**config.mk**
```make
export PLATFORM = asap7
export DESIGN_NAME = poly_piano_keyboard
export DESIGN_NICKNAME = d
export VERILOG_FILES = /design/src/rtl/poly_piano_keyboard.sv
export SDC_FILE = /design/constraint.sdc
export NUM_CORES = 1
export LEC_CHECK = 0
export BUFFER_PORTS_ARGS = -buffer_cell BUFx3_ASAP7_75t_R
export CORE_UTILIZATION = 40
export CORNER = TC
export DETAILED_ROUTE_END_ITERATION = 12
export SETUP_SLACK_MARGIN = 40.0
export SLEW_MARGIN = 20
export SYNTH_ARGS = -nofsm -noshare
export SYNTH_HDL_FRONTEND = slang
export SYNTH_SLANG_ARGS = --single-unit
```
**constraint.sdc**
```tcl
# times in ps, capacitances in fF
create_clock -name clk -period 825 [get_ports clk]
set_input_delay 0 -clock clk [delete_from_list [all_inputs] [get_ports clk]]
set_output_delay 0 -clock clk [all_outputs]
set_load 1 [all_outputs]
```
**src/rtl/poly_piano_keyboard.sv**
```systemverilog
// Polyphonic PS/2 key-to-note voice allocator; optional VOICE_STEAL_EN reuses a busy voice when all are held.
// Latency: one clk from the key_valid strobe to every output; there is no backpressure, so one event per cycle is accepted.
module poly_piano_keyboard #(
  parameter int VOICES      = 4,
  parameter int OCT_DEFAULT = 4,
  parameter int OCT_MAX     = 8
) (
  input  logic                  clk,
  input  logic                  rst,
  input  logic                  key_valid,
  input  logic                  key_release,
  input  logic [7:0]            keycode,
  output logic [4*VOICES-1:0]   note,
  output logic [4*VOICES-1:0]   octave,
  output logic [VOICES-1:0]     voice_active,
  output logic [3:0]            cur_octave,
  output logic                  key_dropped
);

  localparam int PW = (VOICES > 1) ? $clog2(VOICES) : 1;
  localparam logic [3:0] OMAX = 4'(OCT_MAX);
  localparam logic [3:0] ODEF = 4'(OCT_DEFAULT);

  logic [VOICES-1:0] active_q, active_d;
  logic [7:0]        code_q [VOICES];
  logic [7:0]        code_d [VOICES];
  logic [3:0]        note_q [VOICES];
  logic [3:0]        note_d [VOICES];
  logic [3:0]        oct_q  [VOICES];
  logic [3:0]        oct_d  [VOICES];
  logic [3:0]        cur_oct_q, cur_oct_d;
  logic              dropped_q, dropped_d;
`ifdef VOICE_STEAL_EN
  logic [PW-1:0]     steal_ptr_q, steal_ptr_d;
`endif

  logic          is_note, upper;
  logic [3:0]    note_val, key_oct;
  logic          hit, free_found;
  logic [PW-1:0] hit_idx, free_idx;

  always_comb begin
    is_note  = 1'b1;
    upper    = 1'b0;
    note_val = 4'd0;
    case (keycode)
      8'h0D: note_val = 4'd1;
      8'h16: note_val = 4'd2;
      8'h15: note_val = 4'd3;
      8'h1E: note_val = 4'd4;
      8'h1D: note_val = 4'd5;
      8'h24: note_val = 4'd6;
      8'h25: note_val = 4'd7;
      8'h2D: note_val = 4'd8;
      8'h2E: note_val = 4'd9;
      8'h2C: note_val = 4'd10;
      8'h36: note_val = 4'd11;
      8'h35: note_val = 4'd12;
      8'h3C: begin note_val = 4'd1;  upper = 1'b1; end
      8'h3E: begin note_val = 4'd2;  upper = 1'b1; end
      8'h43: begin note_val = 4'd3;  upper = 1'b1; end
      8'h46: begin note_val = 4'd4;  upper = 1'b1; end
      8'h44: begin note_val = 4'd5;  upper = 1'b1; end
      8'h4D: begin note_val = 4'd6;  upper = 1'b1; end
      8'h4E: begin note_val = 4'd7;  upper = 1'b1; end
      8'h54: begin note_val = 4'd8;  upper = 1'b1; end
      8'h55: begin note_val = 4'd9;  upper = 1'b1; end
      8'h5B: begin note_val = 4'd10; upper = 1'b1; end
      8'h66: begin note_val = 4'd11; upper = 1'b1; end
      8'h5D: begin note_val = 4'd12; upper = 1'b1; end
      default: is_note = 1'b0;
    endcase
    // Upper row saturates at the top octave rather than wrapping.
    if (!upper)                 key_oct = cur_oct_q;
    else if (cur_oct_q >= OMAX) key_oct = OMAX;
    else                        key_oct = cur_oct_q + 4'd1;
  end

  // Descending scan so the lowest matching / free index wins.
  always_comb begin
    hit        = 1'b0;
    hit_idx    = '0;
    free_found = 1'b0;
    free_idx   = '0;
    for (int i = VOICES - 1; i >= 0; i--) begin
      if (active_q[i] && code_q[i] == keycode) begin
        hit     = 1'b1;
        hit_idx = PW'(i);
      end
      if (!active_q[i]) begin
        free_found = 1'b1;
        free_idx   = PW'(i);
      end
    end
  end

  always_comb begin
    active_d  = active_q;
    code_d    = code_q;
    note_d    = note_q;
    oct_d     = oct_q;
    cur_oct_d = cur_oct_q;
    dropped_d = 1'b0;
`ifdef VOICE_STEAL_EN
    steal_ptr_d = steal_ptr_q;
`endif
    if (key_valid) begin
      if (keycode == 8'h5A) begin
        if (!key_release) cur_oct_d = (cur_oct_q >= OMAX) ? 4'd0 : cur_oct_q + 4'd1;
      end else if (keycode == 8'h59) begin
        if (!key_release) cur_oct_d = (cur_oct_q == 4'd0) ? OMAX : cur_oct_q - 4'd1;
      end else if (is_note) begin
        if (key_release) begin
          if (hit) begin
            active_d[hit_idx] = 1'b0;
            note_d[hit_idx]   = 4'd0;
          end
        end else if (!hit) begin
          if (free_found) begin
            active_d[free_idx] = 1'b1;
            code_d[free_idx]   = keycode;
            note_d[free_idx]   = note_val;
            oct_d[free_idx]    = key_oct;
          end else begin
`ifdef VOICE_STEAL_EN
            code_d[steal_ptr_q] = keycode;
            note_d[steal_ptr_q] = note_val;
            oct_d[steal_ptr_q]  = key_oct;
            steal_ptr_d = (steal_ptr_q == PW'(VOICES - 1)) ? '0 : steal_ptr_q + 1'b1;
`else
            dropped_d = 1'b1;
`endif
          end
        end
      end
    end
  end

  always_ff @(posedge clk) begin
    if (rst) begin
      active_q  <= '0;
      cur_oct_q <= ODEF;
      dropped_q <= 1'b0;
      for (int i = 0; i < VOICES; i++) begin
        code_q[i] <= 8'd0;
        note_q[i] <= 4'd0;
        oct_q[i]  <= ODEF;
      end
`ifdef VOICE_STEAL_EN
      steal_ptr_q <= '0;
`endif
    end else begin
      active_q  <= active_d;
      cur_oct_q <= cur_oct_d;
      dropped_q <= dropped_d;
      code_q    <= code_d;
      note_q    <= note_d;
      oct_q     <= oct_d;
`ifdef VOICE_STEAL_EN
      steal_ptr_q <= steal_ptr_d;
`endif
    end
  end

  always_comb begin
    note   = '0;
    octave = '0;
    for (int i = 0; i < VOICES; i++) begin
      note[4*i +: 4]   = note_q[i];
      octave[4*i +: 4] = oct_q[i];
    end
  end

  assign voice_active = active_q;
  assign cur_octave   = cur_oct_q;
  assign key_dropped  = dropped_q;

endmodule

```
**asap7_excerpts/config.mk**
```make
# From asap7/config.mk (excerpt)
# The design's config.mk overrides what is set with ?=.
export DONT_USE_CELLS          = *x1p*_ASAP7* *xp*_ASAP7*
export DONT_USE_CELLS          += SDF* ICG*
export MIN_ROUTING_LAYER       ?= M2
export MIN_CLK_ROUTING_LAYER   ?= M4
export MAX_ROUTING_LAYER       ?= M7
```
**asap7_excerpts/tech.lef**
```lef
# From asap7/lef/asap7_tech_1x_201209.lef (excerpt)
LAYER M2
  TYPE ROUTING ;
  DIRECTION HORIZONTAL ;
  WIDTH 0.018 ;
  PITCH 0.045 0.036 ;
END M2
LAYER M3
  TYPE ROUTING ;
  DIRECTION VERTICAL ;
  PITCH 0.036 ;
  WIDTH 0.018 ;
END M3
LAYER M4
  TYPE ROUTING ;
  DIRECTION HORIZONTAL ;
  PITCH 0.048 ;
  WIDTH 0.024 ;
END M4
LAYER M5
  TYPE ROUTING ;
  DIRECTION VERTICAL ;
  PITCH 0.048 ;
  WIDTH 0.024 ;
END M5
LAYER M6
  TYPE ROUTING ;
  DIRECTION HORIZONTAL ;
  PITCH 0.064 ;
  WIDTH 0.032 ;
END M6
LAYER M7
  TYPE ROUTING ;
  DIRECTION VERTICAL ;
  PITCH 0.064 ;
  WIDTH 0.032 ;
  TYPE ROUTING ;
  DIRECTION VERTICAL ;
END M7
# From asap7/lef/asap7sc7p5t_28_R_1x_220121a.lef (excerpt)
SITE asap7sc7p5t
  CLASS CORE ;
  SIZE 0.054 BY 0.270 ;
END asap7sc7p5t
```
**asap7_excerpts/setRC.tcl**
```tcl
# From asap7/setRC.tcl (excerpt)
# kohm/um and fF/um, for estimates until the routed wires are extracted.
set_layer_rc -layer M2 -resistance 4.62311E-02 -capacitance 1.84542E-01
set_layer_rc -layer M3 -resistance 3.63251E-02 -capacitance 1.53955E-01
set_layer_rc -layer M4 -resistance 2.03083E-02 -capacitance 1.89434E-01
set_layer_rc -layer M5 -resistance 1.93005E-02 -capacitance 1.71593E-01
set_layer_rc -layer M6 -resistance 1.18619E-02 -capacitance 1.76146E-01
set_layer_rc -layer M7 -resistance 1.25311E-02 -capacitance 1.47030E-01
set_wire_rc -signal -resistance 3.23151E-02 -capacitance 1.73323E-01
set_wire_rc -clock -resistance 5.13971E-02 -capacitance 1.44549E-01
```
**asap7_excerpts/cells.lib**
```liberty
/* Excerpt of the cell library that the flow read, with its values unchanged. It holds, for a
   selection of cell families, the type with the most instances after synthesis (run 1). Some cells
   of the worst setup path after layout (run 1) are included. Delay tables are given for some arcs
   of that path, cut to the rows and columns near its slews and loads. Where several tables fit an
   arc's edges, the slowest sets its delay; tables that set no delay on this path are left out. All
   files have the units and conditions of the first. Other cells, attributes and tables are omitted.
   */
/* asap7/lib/NLDM/asap7sc7p5t_INVBUF_RVT_TT_nldm_220122.lib.gz */
library (asap7sc7p5t_INVBUF_RVT_TT_nldm_211120) {
  delay_model : table_lookup;
  capacitive_load_unit (1,ff);
  leakage_power_unit : "1pW";
  time_unit : "1ps";
  voltage_unit : "1V";
  input_threshold_pct_fall : 50;
  input_threshold_pct_rise : 50;
  nom_temperature : 25;
  nom_voltage : 0.7;
  output_threshold_pct_fall : 50;
  output_threshold_pct_rise : 50;
  slew_lower_threshold_pct_fall : 10;
  slew_lower_threshold_pct_rise : 10;
  slew_upper_threshold_pct_fall : 90;
  slew_upper_threshold_pct_rise : 90;
  operating_conditions (PVT_0P7V_25C) {
    process : 1;
    temperature : 25;
    voltage : 0.7;
  }
  cell (INVx1_ASAP7_75t_R) {
    area : 0.04374;
    leakage_power () {
      value : 51.1588;
    }
    pin (Y) {
      direction : output;
      function : "!A";
    }
    pin (A) {
      direction : input;
      capacitance : 0.619928;
    }
  }
}
/* asap7/lib/NLDM/asap7sc7p5t_OA_RVT_TT_nldm_211120.lib.gz */
library (asap7sc7p5t_OA_RVT_TT_nldm_211120) {
  lu_table_template (delay_template_7x7_x1) {
    variable_1 : input_net_transition;
    variable_2 : total_output_net_capacitance;
  }
  cell (OA211x2_ASAP7_75t_R) {
    area : 0.11664;
    pin (Y) {
      direction : output;
      function : "(A1 * B * C) + (A2 * B * C)";
      timing () {
        related_pin : "A2";
        timing_sense : positive_unate;
        timing_type : combinational;
        cell_rise (delay_template_7x7_x1) {
          index_1 ("160, 320");
          index_2 ("1.44, 2.88, 5.76");
          values ( \
            "53.8112, 58.2052, 65.3006", \
            "66.3498, 71.3217, 78.7288" \
          );
        }
      }
    }
    pin (A1) {
      direction : input;
      capacitance : 0.488092;
    }
    pin (A2) {
      direction : input;
      capacitance : 0.516908;
    }
    pin (B) {
      direction : input;
      capacitance : 0.393812;
    }
    pin (C) {
      direction : input;
      capacitance : 0.404454;
    }
  }
}
/* asap7/lib/NLDM/asap7sc7p5t_SEQ_RVT_TT_nldm_220123.lib */
library (asap7sc7p5t_SEQ_RVT_TT_nldm_220123) {
  cell (DFFHQNx1_ASAP7_75t_R) {
    area : 0.2916;
    leakage_power () {
      value : 229.737;
    }
    pin (QN) {
      direction : output;
      function : "IQN";
    }
    pin (CLK) {
      direction : input;
      capacitance : 0.474736;
    }
    pin (D) {
      direction : input;
      capacitance : 0.558822;
    }
    ff (IQN,IQNN) {
      clocked_on : "CLK";
      next_state : "!D";
    }
  }
}
/* asap7/lib/NLDM/asap7sc7p5t_SIMPLE_RVT_TT_nldm_211120.lib.gz */
library (asap7sc7p5t_SIMPLE_RVT_TT_nldm_211120) {
  lu_table_template (delay_template_7x7_x1) {
    variable_1 : input_net_transition;
    variable_2 : total_output_net_capacitance;
  }
  cell (NAND2x1_ASAP7_75t_R) {
    area : 0.08748;
    leakage_power () {
      value : 91.2355;
    }
    pin (Y) {
      direction : output;
      function : "(!A) + (!B)";
      timing () {
        related_pin : "B";
        timing_sense : negative_unate;
        timing_type : combinational;
        cell_rise (delay_template_7x7_x1) {
          index_1 ("20, 40");
          index_2 ("5.76, 11.52, 23.04");
          values ( \
            "34.1504, 57.0868, 102.469", \
            "41.8162, 64.6018, 110.272" \
          );
        }
      }
    }
    pin (A) {
      direction : input;
      capacitance : 0.990183;
    }
    pin (B) {
      direction : input;
      capacitance : 0.990331;
    }
  }
  cell (OR4x1_ASAP7_75t_R) {
    area : 0.10206;
    pin (Y) {
      direction : output;
      function : "(A) + (B) + (C) + (D)";
      timing () {
        related_pin : "B";
        timing_sense : positive_unate;
        timing_type : combinational;
        cell_fall (delay_template_7x7_x1) {
          index_1 ("5, 10, 20");
          index_2 ("0.72, 1.44");
          values ( \
            "34.338, 38.4063", \
            "35.3552, 39.434", \
            "37.5363, 41.6042" \
          );
        }
      }
    }
    pin (A) {
      direction : input;
      capacitance : 0.596175;
    }
    pin (B) {
      direction : input;
      capacitance : 0.551855;
    }
    pin (C) {
      direction : input;
      capacitance : 0.547777;
    }
    pin (D) {
      direction : input;
      capacitance : 0.567232;
    }
  }
  cell (XNOR2x2_ASAP7_75t_R) {
    area : 0.16038;
    pin (Y) {
      direction : output;
      function : "(A * B) + (!A * !B)";
      timing () {
        related_pin : "B";
        timing_sense : negative_unate;
        timing_type : combinational;
        when : "!A";
        cell_fall (delay_template_7x7_x1) {
          index_1 ("20, 40");
          index_2 ("1.44, 2.88");
          values ( \
            "38.2382, 41.883", \
            "42.1618, 45.8018" \
          );
        }
      }
    }
    pin (A) {
      direction : input;
      capacitance : 0.972655;
    }
    pin (B) {
      direction : input;
      capacitance : 0.940348;
    }
  }
}
```
The excerpt's cells in the synthesized netlist (run 1):

Instances and area
* DFFHQNx1: count 73, total area 21.287 um^2
* INVx1: count 62, total area 2.712 um^2
* NAND2x1: count 56, total area 4.899 um^2
* OA211x2: count 47, total area 5.482 um^2
* XNOR2x2: count 18, total area 2.887 um^2
* OR4x1: count 11, total area 1.123 um^2
* types not in the excerpt (39): count 243, total area 26.798 um^2
* total: count 510, total area 65.187 um^2

Worst setup path after layout (run 1), arc by arc:

Extracted parasitics: loads include the wires, and delays are computed at the effective capacitance, not at the whole load.

* kind: flip-flop to flip-flop
* clock arrival at the launching flip-flop: 62.8 ps

Arc by arc
* DFFHQNx1: arc CLK -> QN, edge in and out rise -> rise, wire delay to the input 0.0 ps, input slew 22.8 ps, fanout 2, load capacitance 2.18 fF, cell delay 61.5 ps, arrival at the output 124.3 ps
* XNOR2x2: arc B -> Y, edge in and out rise -> fall, wire delay to the input 0.2 ps, input slew 31.6 ps, fanout 1, load capacitance 0.68 fF, cell delay 38.6 ps, arrival at the output 163.0 ps
* OR4x1: arc B -> Y, edge in and out fall -> fall, wire delay to the input 0.1 ps, input slew 9.9 ps, fanout 2, load capacitance 1.28 fF, cell delay 38.5 ps, arrival at the output 201.5 ps
* OR5x1: arc E -> Y, edge in and out fall -> fall, wire delay to the input 0.1 ps, input slew 18.1 ps, fanout 3, load capacitance 2.38 fF, cell delay 57.2 ps, arrival at the output 258.9 ps
* AND4x2: arc B -> Y, edge in and out fall -> fall, wire delay to the input 0.2 ps, input slew 29.2 ps, fanout 4, load capacitance 4.90 fF, cell delay 31.7 ps, arrival at the output 290.8 ps
* AND4x1: arc B -> Y, edge in and out fall -> fall, wire delay to the input 0.5 ps, input slew 22.0 ps, fanout 4, load capacitance 3.56 fF, cell delay 30.1 ps, arrival at the output 321.4 ps
* NAND2x1: arc B -> Y, edge in and out fall -> rise, wire delay to the input 0.4 ps, input slew 28.8 ps, fanout 20, load capacitance 17.87 fF, cell delay 82.1 ps, arrival at the output 403.9 ps
* OA211x2: arc A2 -> Y, edge in and out rise -> rise, wire delay to the input 6.1 ps, input slew 175.4 ps, fanout 1, load capacitance 0.81 fF, cell delay 53.1 ps, arrival at the output 463.0 ps

* arrival: 463.1 ps
* required time: 876.0 ps
* slack: 412.9 ps

==> flow_metrics.env, run 1 <==
export IMPL_vias_per_cell=7.43
export IMPL_final_core_util_pct=45.9
export IMPL_clock_path_buffers=2
export IMPL_final_area_um2=72.4
export IMPL_power_density_mw_per_mm2=3050
export IMPL_end_kind="flop"
export IMPL_r2r_slack_ps=413
export IMPL_ys_async_sr_fraction_pct=0
export IMPL_cts_tree="done"
export IMPL_yosys_most_used_dff="DFFHQNx1"
export IMPL_critPathMaxFanout=20
export IMPL_nets=567
export IMPL_route_detailed_drc=0
export IMPL_arrival_ps=463
export IMPL_gr_total_overflow=0
export IMPL_root_buffer="BUFx4"
export IMPL_coreArea_um2=158
export IMPL_hold_violations=0
export IMPL_cts_setup_buffers=0
export IMPL_dieArea_um2=218
export IMPL_fin_cells=652
export IMPL_run_status="complete, no violations"
export IMPL_start_kind="flop"
export IMPL_pwr_share_clk_pct=42.0
export IMPL_skew_ps=3.99
export IMPL_crit_type="reg -> reg"
export IMPL_die_w_um=14.8
export IMPL_drive_above_1_share_pct=37.9
export IMPL_firstDrtPassIters=4
export IMPL_hold_path_class="in -> reg"
export IMPL_syn_area_per_cell_um2=0.128
export IMPL_seq_power_share_pct=47.7
export IMPL_ios=53
export IMPL_p_int_mw=0.169
export IMPL_drtIter0Drc=183
export IMPL_fin_crit_sh_pct=50.0
export IMPL_setup_viol=0
export IMPL_syn_area_um2=65.2
export IMPL_worst_slew_margin_rel_pct=45.1
export IMPL_start_util_pct=41.4
export IMPL_ir_worst_vdd_uv=1010
export IMPL_grt_pass1_wl_mm=2.20
export IMPL_place_area_um2=68.8
export IMPL_wirelength_mm=1.41
export IMPL_synth_top_area_share_pct=32.7
export IMPL_cts_max_level=3
export IMPL_pwr_share_comb_pct=10.3
export IMPL_cts_buffers=9
export IMPL_seq_area_frac_synth_pct=32.7
export IMPL_worstPathRequired_ps=876
export IMPL_gp_congestion=0.567
export IMPL_fmax_ghz=2.43
export IMPL_fp_row_count=46
export IMPL_yosysUniqueCellTypes=45
export IMPL_n_antenna_cell=0
export IMPL_hold_worst_slack_ps=4.07
export IMPL_place_inst=619
export IMPL_grt_max_degree=65
export IMPL_yosysWarnings=1
export IMPL_rr_worst_depth=7
export IMPL_clock_latency_ps=64
export IMPL_rsz0062_at_grt="no"
export IMPL_ant_nets=0
export IMPL_synth_top_cell_by_area="DFFHQNx1"
export IMPL_timing_final_max_slew_violations=0
export IMPL_period_minus_slack_ps=412
export IMPL_timing_rr_end="code_q[28]"
export IMPL_netlist_instances=510
export IMPL_numClockSinks=73
export IMPL_wl_per_cell_um=2.16
export IMPL_crit_path_end="code_q[28]"
export IMPL_grt_pass1_vias=4385
export IMPL_p_leak_nw=71.2
export IMPL_worstMarginPinSlew_ps=176
export IMPL_sw_frac_of_total_pct=23.4
export IMPL_synth_fp_nets=522
export IMPL_timing_rr_start="code_q[11]"
export IMPL_grt_usage_pct=8.05
export IMPL_synth_common_cells="73 x DFFHQNx1, 62 x INVx1, 56 x NAND2x1"
export IMPL_syn_to_final_growth_pct=11.1
export IMPL_port_buffers=52
export IMPL_ys_ff_latch=73
export IMPL_die_height_um=14.8
export IMPL_synth_most_common_cell="DFFHQNx1"
export IMPL_maxCapViolCount=0
export IMPL_dp_hpwl_um=987
export IMPL_vias=4845
export IMPL_clkTransAtPathRegs_ps=23
export IMPL_startpoint="code_q[11]"
export IMPL_fin_setup_tns_ps=0
export IMPL_synth_area_leaders="DFFHQNx1 33%, OA211x2 8.4%, NAND2x1 7.5%"
export IMPL_switchingPower_mw=0.0517
[logic make-up after synthesis]
kind of cell	after synthesis	share of synthesized area (%)
buffers and inverters	101	10.1
DFF	73	32.7
AOI/OAI and AO/OA	121	21.4
xor gates and xnor gates	32	7.94
and+or+nand+nor	183	27.9
[power groups by stage]
stage	clock [mW]	sequential [mW]	combinational [mW]
2_1_floorplan	0	0.110	0.0197
3_3_place_gp	0	0.110	0.0213
3_5_place_dp	0	0.110	0.0214
4_1_cts	0.0937	0.105	0.0226
5_1_grt	0.0971	0.105	0.0238
6_report	0.0928	0.105	0.0227
[critical path, stage by stage (launching register included)]
cell and delay, ps:
DFFHQNx1 61, XNOR2x2 39, OR4x1 38, OR5x1 57
AND4x2 32, AND4x1 30, NAND2x1 82, OA211x2 53
[how the worst min path moves through the flow]
stage                start     endpoint  slack [ps]  cells past startpoint
3_3_place_gp   key_release  key_dropped          31                      3
5_1_grt         keycode[5]    code_q[5]           2                      3
4_1_cts         keycode[4]    code_q[4]           1                      3
2_1_floorplan  key_release  key_dropped           7                      2
3_5_place_dp   key_release  key_dropped          31                      3
6_report        keycode[5]    code_q[5]           4                      3
[layout make-up]
cell class / instances / area (µm²)
fillers: 834 / 85.2
multi-input cells: 336 / 37.3
flip-flops and latches: 73 / 21.3
repair buffers: 70 / 5.88
inverters: 65 / 2.90
well taps: 92 / 2.68
clock buffers: 15 / 2.29
clock inverters: 1 / 0.0729
[metal layers]
metal	up-vias	global-route usage (%)	wire length [µm]
M7	-	0	0
M4	39	2.45	125
M3	254	15.2	649
M2	2680	19.4	599
M5	0	2.09	33
M6	0	0	0
M1	1872	-	-
[per-stage QoR]
step | power [mW] | setup WS [ps]
floorplan | 0.129 | 474
global placement | 0.131 | 416
detailed placement | 0.131 | 407
CTS | 0.222 | 415
global route | 0.226 | 398
finish | 0.221 | 413
[registers in the layout, summed over array words and instances (netlist names)]
name	count
note	16
key_dropped	1
cur_octave	4
voice_active	4
code_q	32
octave	16
[timing repair]
action / in CTS / in global routing
resized for setup: 0 / 0
endpoints found under the hold margin: 45 / 1
endpoints found under the setup margin: 0 / 0
hold buffers: 16 / 1
[layout by cell type, fill, tap and decap left out, types with 3 or more instances in the layout]
cell      synthesis  layout
AND2x2           16      16
AND2x4            3       3
AND3x1           20      20
AND4x1           19      19
AO21x1           24      24
AO32x1           16      16
AOI22x1           3       3
BUFx10            0       4
BUFx2            15      17
BUFx3             6      53
BUFx4             0       9
DFFHQNx1         73      73
INVx1            62      62
NAND2x1          56      56
NOR2x1           14      14
NOR3x1            3       3
OA211x2          47      47
OA21x2           11      11
OAI21x1           5       5
OAI22x1           4       4
OR2x2             3       3
OR3x1            19      19
OR4x1            11      11
OR5x1             6       6
XNOR2x1           3       3
XNOR2x2          18      18
XOR2x2           11      11
(Power assumes the default switching activity.)
==> run 2, diff against run 1 <==
==> constraint.sdc (replaced) <==
# times in ps, capacitances in fF
create_clock -name clk -period 371 [get_ports clk]
set_input_delay 0 -clock clk [delete_from_list [all_inputs] [get_ports clk]]
set_output_delay 0 -clock clk [all_outputs]
set_load 1 [all_outputs]
==> flow_metrics.env, run 2 (same netlist as run 1, synthesis figures left out) <==
export IMPL_place_area_um2=70.5
export IMPL_wl_m2_um=618
export IMPL_cts_tree="done"
export IMPL_route_detailed_drc=0
export IMPL_hold_worst_slack_ps=3.94
export IMPL_rsz0062_at_grt="yes"
export IMPL_crit_type="reg -> reg"
export IMPL_grt_pass1_vias=4660
export IMPL_n_antenna_cell=0
export IMPL_cp_top_family="simple AND/OR/NAND/NOR gates"
export IMPL_period_minus_slack_ps=356
export IMPL_cts_max_level=3
export IMPL_p_leak_nw=85.2
export IMPL_layout_commonest_cell="BUFx3"
export IMPL_p_total_mw=0.477
export IMPL_gp_congestion=0.587
export IMPL_dp_hpwl_mm=1.04
export IMPL_ir_worst_vdd_uv=2470
export IMPL_power_density_mw_per_mm2=6040
export IMPL_run_status="complete, no violations"
export IMPL_vias_per_cell=7.28
export IMPL_crit_path_end="octave[15]"
export IMPL_gr_total_overflow=0
export IMPL_grt_max_degree=31
export IMPL_seq_area_um2=21.3
export IMPL_path_buf_inv=1
export IMPL_fin_setup_tns_ps=0
export IMPL_ios=53
export IMPL_maxCapViolCount=0
export IMPL_fin_crit_sh_pct=95.8
export IMPL_root_buffer="BUFx4"
export IMPL_setup_viol=0
export IMPL_ant_nets=0
export IMPL_coreArea_um2=158
export IMPL_wl_per_cell_um=2.17
export IMPL_startpoint="code_q[2]"
export IMPL_die_w_um=14.8
export IMPL_die_height_um=14.8
export IMPL_arrival_ps=413
export IMPL_largest_reg_flops=32
export IMPL_worst_slew_margin_rel_pct=38.4
export IMPL_cpPeakStageDelay_ps=60
export IMPL_rr_worst_depth=9
export IMPL_start_kind="flop"
export IMPL_cp_depth=9
export IMPL_clock_path_buffers=2
export IMPL_multi_input_area_um2=38.2
export IMPL_port_buffers=52
export IMPL_drive_above_1_share_pct=46.3
export IMPL_crit_chain="XNOR2x2, OR4x1, OR5x1, AND4x2, NAND3x2, OR3x2, BUFx4f, NAND2x1, OA211x2"
export IMPL_dieArea_um2=218
export IMPL_skew_ps=4.52
export IMPL_m4_length_um=154
export IMPL_timing_rr_start="code_q[2]"
export IMPL_numClockSinks=73
export IMPL_fp_row_count=46
export IMPL_grt_usage_pct=8.72
export IMPL_clkTransAtPathRegs_ps=23
export IMPL_slowest_stage="DFFHQNx1"
export IMPL_worstPathRequired_ps=428
export IMPL_timing_final_max_slew_violations=0
export IMPL_routed_wl_m3_um=737
export IMPL_critPathMaxFanout=5
export IMPL_grt_pass1_wl_mm=2.36
export IMPL_start_util_pct=41.4
export IMPL_maxUsedRoutingLayer="M5"
export IMPL_end_kind="flop"
export IMPL_nets=626
export IMPL_drtIter0Drc=82
export IMPL_clock_latency_ps=64
export IMPL_worstMarginPinSlew_ps=197
export IMPL_final_cell_mix="91 x BUFx3, 73 x DFFHQNx1, 60 x INVx1"
export IMPL_syn_to_final_growth_pct=21.0
export IMPL_num_fill_cells=797
export IMPL_final_area_um2=78.9
export IMPL_vias=5169
export IMPL_wirelength_mm=1.54
export IMPL_r2r_slack_ps=15
export IMPL_firstDrtPassIters=4
export IMPL_fmax_ghz=2.81
export IMPL_hold_path_class="in -> reg"
export IMPL_timing_rr_end="octave[15]"
export IMPL_cts_buffers=9
export IMPL_hold_violations=0
export IMPL_top_register="code_q"
-- run 2: cell types whose count changed in the layout (fill, tap and decap cells not counted), moves of 6 or more --
cell / change
BUFx3: +38
BUFx6f: +15
NAND2x2: +7
BUFx2: +6
NAND2x1: -6
-- run 2: layout make-up --
cell class	count	area share [%]
inverters	65	3.71
well taps	92	3.40
clock buffers	15	2.57
repair buffers	128	14.9
multi-input cells	337	48.4
flip-flops and latches	73	27.0
-- run 2: per-stage QoR --
step                setup WS, ps  cells  util [%]
finish                      15.5    710      50.1
global route                9.71    710      50.1
CTS                         19.4    698      49.1
detailed placement          7.01    636      44.7
global placement            10.7    636      44.7
floorplan                   27.9    510         -
-- run 2: metal layers --
layer,up-vias,GRT usage [%]
M1,1988,-
M2,2837,20.4
M3,308,17.0
M4,36,2.60
M5,0,2.40
M6,0,0
M7,-,0
-- run 2: where the power goes --
part           switching [mW]  total (mW)  internal (mW)  leakage (nW)
Sequential           0.000702       0.234          0.233          15.9
Combinational          0.0318      0.0584         0.0265          66.6
Clock                  0.0818       0.185          0.103          2.68
-- run 2: worst min path at each step --
stage | from | to | slack [ps] | cells past startpoint
floorplan | key_release | key_dropped | 7 | 2
global placement | key_release | key_dropped | 33 | 3
detailed placement | key_release | key_dropped | 31 | 3
CTS | keycode[5] | code_q[29] | 0.1 | 3
global route | keycode[1] | code_q[17] | 0.2 | 3
finish | keycode[0] | code_q[24] | 4 | 3
-- run 2: tightest hold or removal path: cells and delay by family --
| family | cells | cell delay, ps |
|---|---|---|
| compound gates | 1 | 37 |
| buf+inv | 2 | 44 |
-- run 2: timing repair --
item | CTS | global route
setup buffers | 24 | 8
pin swaps | 26 | 16
hold buffers | 17 | 4
endpoints found under the hold margin | 44 | 4
cloned | 6 | 0
resized for setup | 22 | 10
setup endpoints to repair | 57 | 63
==> run 3, diff against run 2 <==
--- a/config.mk
+++ b/config.mk
@@ -5,11 +5,12 @@
 export SDC_FILE = /design/constraint.sdc
 export NUM_CORES = 1
 export LEC_CHECK = 0
+export ABC_AREA = 1
 export BUFFER_PORTS_ARGS = -buffer_cell BUFx3_ASAP7_75t_R
 export CORE_UTILIZATION = 40
 export CORNER = TC
 export DETAILED_ROUTE_END_ITERATION = 12
-export SETUP_SLACK_MARGIN = 40.0
+export SETUP_SLACK_MARGIN = 50.0
 export SLEW_MARGIN = 20
 export SYNTH_ARGS = -nofsm -noshare
 export SYNTH_HDL_FRONTEND = slang
==> flow_metrics.env, run 3 <==
export IMPL_grt_pass1_vias=5360
export IMPL_cts_buffers=9
export IMPL_crit_chain="XNOR2x2, NOR2x1, NAND2x1, NOR3x1, NOR2x1, NAND3x1, NOR2x2, NAND2x2, BUFx12f, OAI21x1, AOI21x1"
export IMPL_synth_xor_area_share_pct=7.10
export IMPL_synth_simple_gate_area_share_pct=34.8
export IMPL_cpPeakStageDelay_ps=61
export IMPL_power_density_mw_per_mm2=5260
export IMPL_drtIter0Drc=96
export IMPL_fin_crit_sh_pct=90.4
export IMPL_hold_worst_slack_ps=7.08
export IMPL_layout_commonest_cell="BUFx3"
export IMPL_multi_input_area_um2=55.8
export IMPL_rsz0062_at_grt="yes"
export IMPL_skew_ps=4.52
export IMPL_cts_max_level=3
export IMPL_dp_hpwl_mm=1.27
export IMPL_arrival_ps=387
export IMPL_fmax_ghz=2.98
export IMPL_ys_async_sr_fraction_pct=0
export IMPL_period_minus_slack_ps=336
export IMPL_yosys_most_used_dff="DFFHQNx1"
export IMPL_die_w_um=16.5
export IMPL_cts_tree="done"
export IMPL_synth_common_cells="101 x NOR2x1, 80 x NAND2x1, 79 x INVx1"
export IMPL_firstDrtPassIters=2
export IMPL_run_status="complete, no violations"
export IMPL_synthAdderAreaFrac_pct=0
export IMPL_dieArea_um2=272
export IMPL_final_cell_mix="101 x BUFx3, 86 x NOR2x1, 79 x INVx1, 79 x NAND2x1, 77 x OAI21x1"
export IMPL_fin_setup_tns_ps=0
export IMPL_ios=53
export IMPL_worst_slew_margin_rel_pct=34.4
export IMPL_syn_area_um2=84.0
export IMPL_netlist_instances=694
export IMPL_start_util_pct=40.7
export IMPL_clock_latency_ps=65
export IMPL_nets=818
export IMPL_m4_length_um=98
export IMPL_synth_fp_nets=706
export IMPL_clkTransAtPathRegs_ps=26
export IMPL_synth_compound_area_share_pct=23.5
export IMPL_root_buffer="BUFx4"
export IMPL_hold_path_class="in -> reg"
export IMPL_vias=5771
export IMPL_hold_violations=0
export IMPL_top_register="code_q"
export IMPL_setup_viol=0
export IMPL_worstPathRequired_ps=423
export IMPL_cp_common_cell="NOR2x1"
export IMPL_seq_area_frac_synth_pct=25.3
export IMPL_yosysUniqueCellTypes=35
export IMPL_wl_per_cell_um=1.85
export IMPL_route_detailed_drc=0
export IMPL_syn_area_per_cell_um2=0.121
export IMPL_slowest_stage="DFFHQNx1"
export IMPL_wirelength_mm=1.69
export IMPL_wl_m2_um=744
export IMPL_routed_wl_m3_um=829
export IMPL_synth_top_area_share_pct=25.3
export IMPL_critPathMaxFanout=7
export IMPL_vias_per_cell=6.29
export IMPL_ys_ff_latch=73
export IMPL_clock_path_buffers=2
export IMPL_syn_to_final_growth_pct=19.6
export IMPL_numClockSinks=73
export IMPL_coreArea_um2=206
export IMPL_n_antenna_cell=0
export IMPL_die_height_um=16.5
export IMPL_gp_congestion=0.566
export IMPL_synth_top_cell_by_area="DFFHQNx1"
export IMPL_p_leak_nw=100
export IMPL_grt_usage_pct=7.82
export IMPL_end_kind="flop"
export IMPL_synth_area_leaders="DFFHQNx1 25%, OAI21x1 11%, NOR2x1 11%"
export IMPL_drive_above_1_share_pct=32.6
export IMPL_yosysWarnings=1
export IMPL_synth_most_common_cell="NOR2x1"
export IMPL_cp_top_family="simple AND/OR/NAND/NOR gates"
export IMPL_ant_nets=0
export IMPL_num_fill_cells=1064
export IMPL_grt_pass1_wl_mm=2.68
export IMPL_crit_type="reg -> reg"
export IMPL_start_kind="flop"
export IMPL_fp_row_count=53
export IMPL_maxCapViolCount=0
export IMPL_worstMarginPinSlew_ps=210
export IMPL_grt_max_degree=40
export IMPL_synth_comb_area_leader="simple AND/OR/NAND/NOR gates"
export IMPL_largest_reg_flops=32
export IMPL_seq_area_um2=21.3
export IMPL_r2r_slack_ps=35
export IMPL_timing_final_max_slew_violations=0
export IMPL_port_buffers=52
export IMPL_path_buf_inv=1
export IMPL_gr_total_overflow=0
export IMPL_ir_worst_vdd_uv=2710
[run 3: changes by cell type after synthesis, sizes merged, moves of 24 or more]
cell   delta
AOI21    +56
INV      +24
NAND2    +34
NAND3    +27
NOR2     +96
OA211    -44
OAI21    +72
[run 3: routing by layer]
metal	share of wire, %	vias up	global-route usage, %
M7	0	-	0
M6	0	0	0
M5	1.2	0	1.26
M4	5.8	28	2.20
M3	49	182	15.6
M2	44	3131	18.9
M1	-	2430	-
[run 3: metrics by stage]
stage               area, µm²  util (%)  worst slack [ps]  cells  power, mW
floorplan                85.1         -              30.3    694      0.313
global placement         92.1      44.6              10.3    847      0.322
detailed placement       92.1      44.6              2.86    847      0.322
CTS                      99.5      48.2              31.6    909      0.532
global route              100      48.7              23.5    917      0.543
finish                    100      48.7              35.4    917      0.529
[run 3: layout make-up]
| cell class | count | share of cell area, % |
|---|---|---|
| sequential | 73 | 21.2 |
| multi-input combinational | 496 | 55.6 |
| clock buffer | 12 | 1.99 |
| timing repair buffer | 137 | 13.3 |
| clock inverter | 4 | 0.813 |
| tap | 106 | 3.08 |
| inverter | 89 | 4.06 |
[run 3: what timing repair did]
item                                    4_1_cts  5_1_grt
setup buffers                                30        6
hold endpoints to repair                     36        0
cloned                                        3        2
gates resized for setup                      19        8
pin swaps                                    40       14
hold buffers                                 13        0
endpoints found under the setup margin       66       66
[run 3: worst register-to-register path, stage delays in order (launching register included)]
cell and delay, ps:
DFFHQNx1 61, XNOR2x2 40, NOR2x1 12, NAND2x1 14
NOR3x1 17, NOR2x1 20, NAND3x1 27, NOR2x2 32
NAND2x2 37, BUFx12f 26, OAI21x1 17, AOI21x1 19
[run 3: logic make-up after synthesis]
kind of cell / count (synthesis)
and+or+nand+nor: 284
AOI/OAI and AO/OA: 175
buffers and inverters: 125
DFF: 73
xor gates and xnor gates: 37
[run 3: final timing paths]
path | from | endpoint | cells past startpoint
setup reg to reg | code_q[13] | octave[9] | 11
hold / removal | keycode[6] | code_q[6] | 5
setup / recovery | code_q[13] | octave[9] | 11
hold reg to reg | octave[14] | octave[14] | 1
[run 3: power by group]
group / internal, mW / switching, mW
registers: 0.233 / 0.000880
clock network: 0.115 / 0.0960
logic: 0.0325 / 0.0515
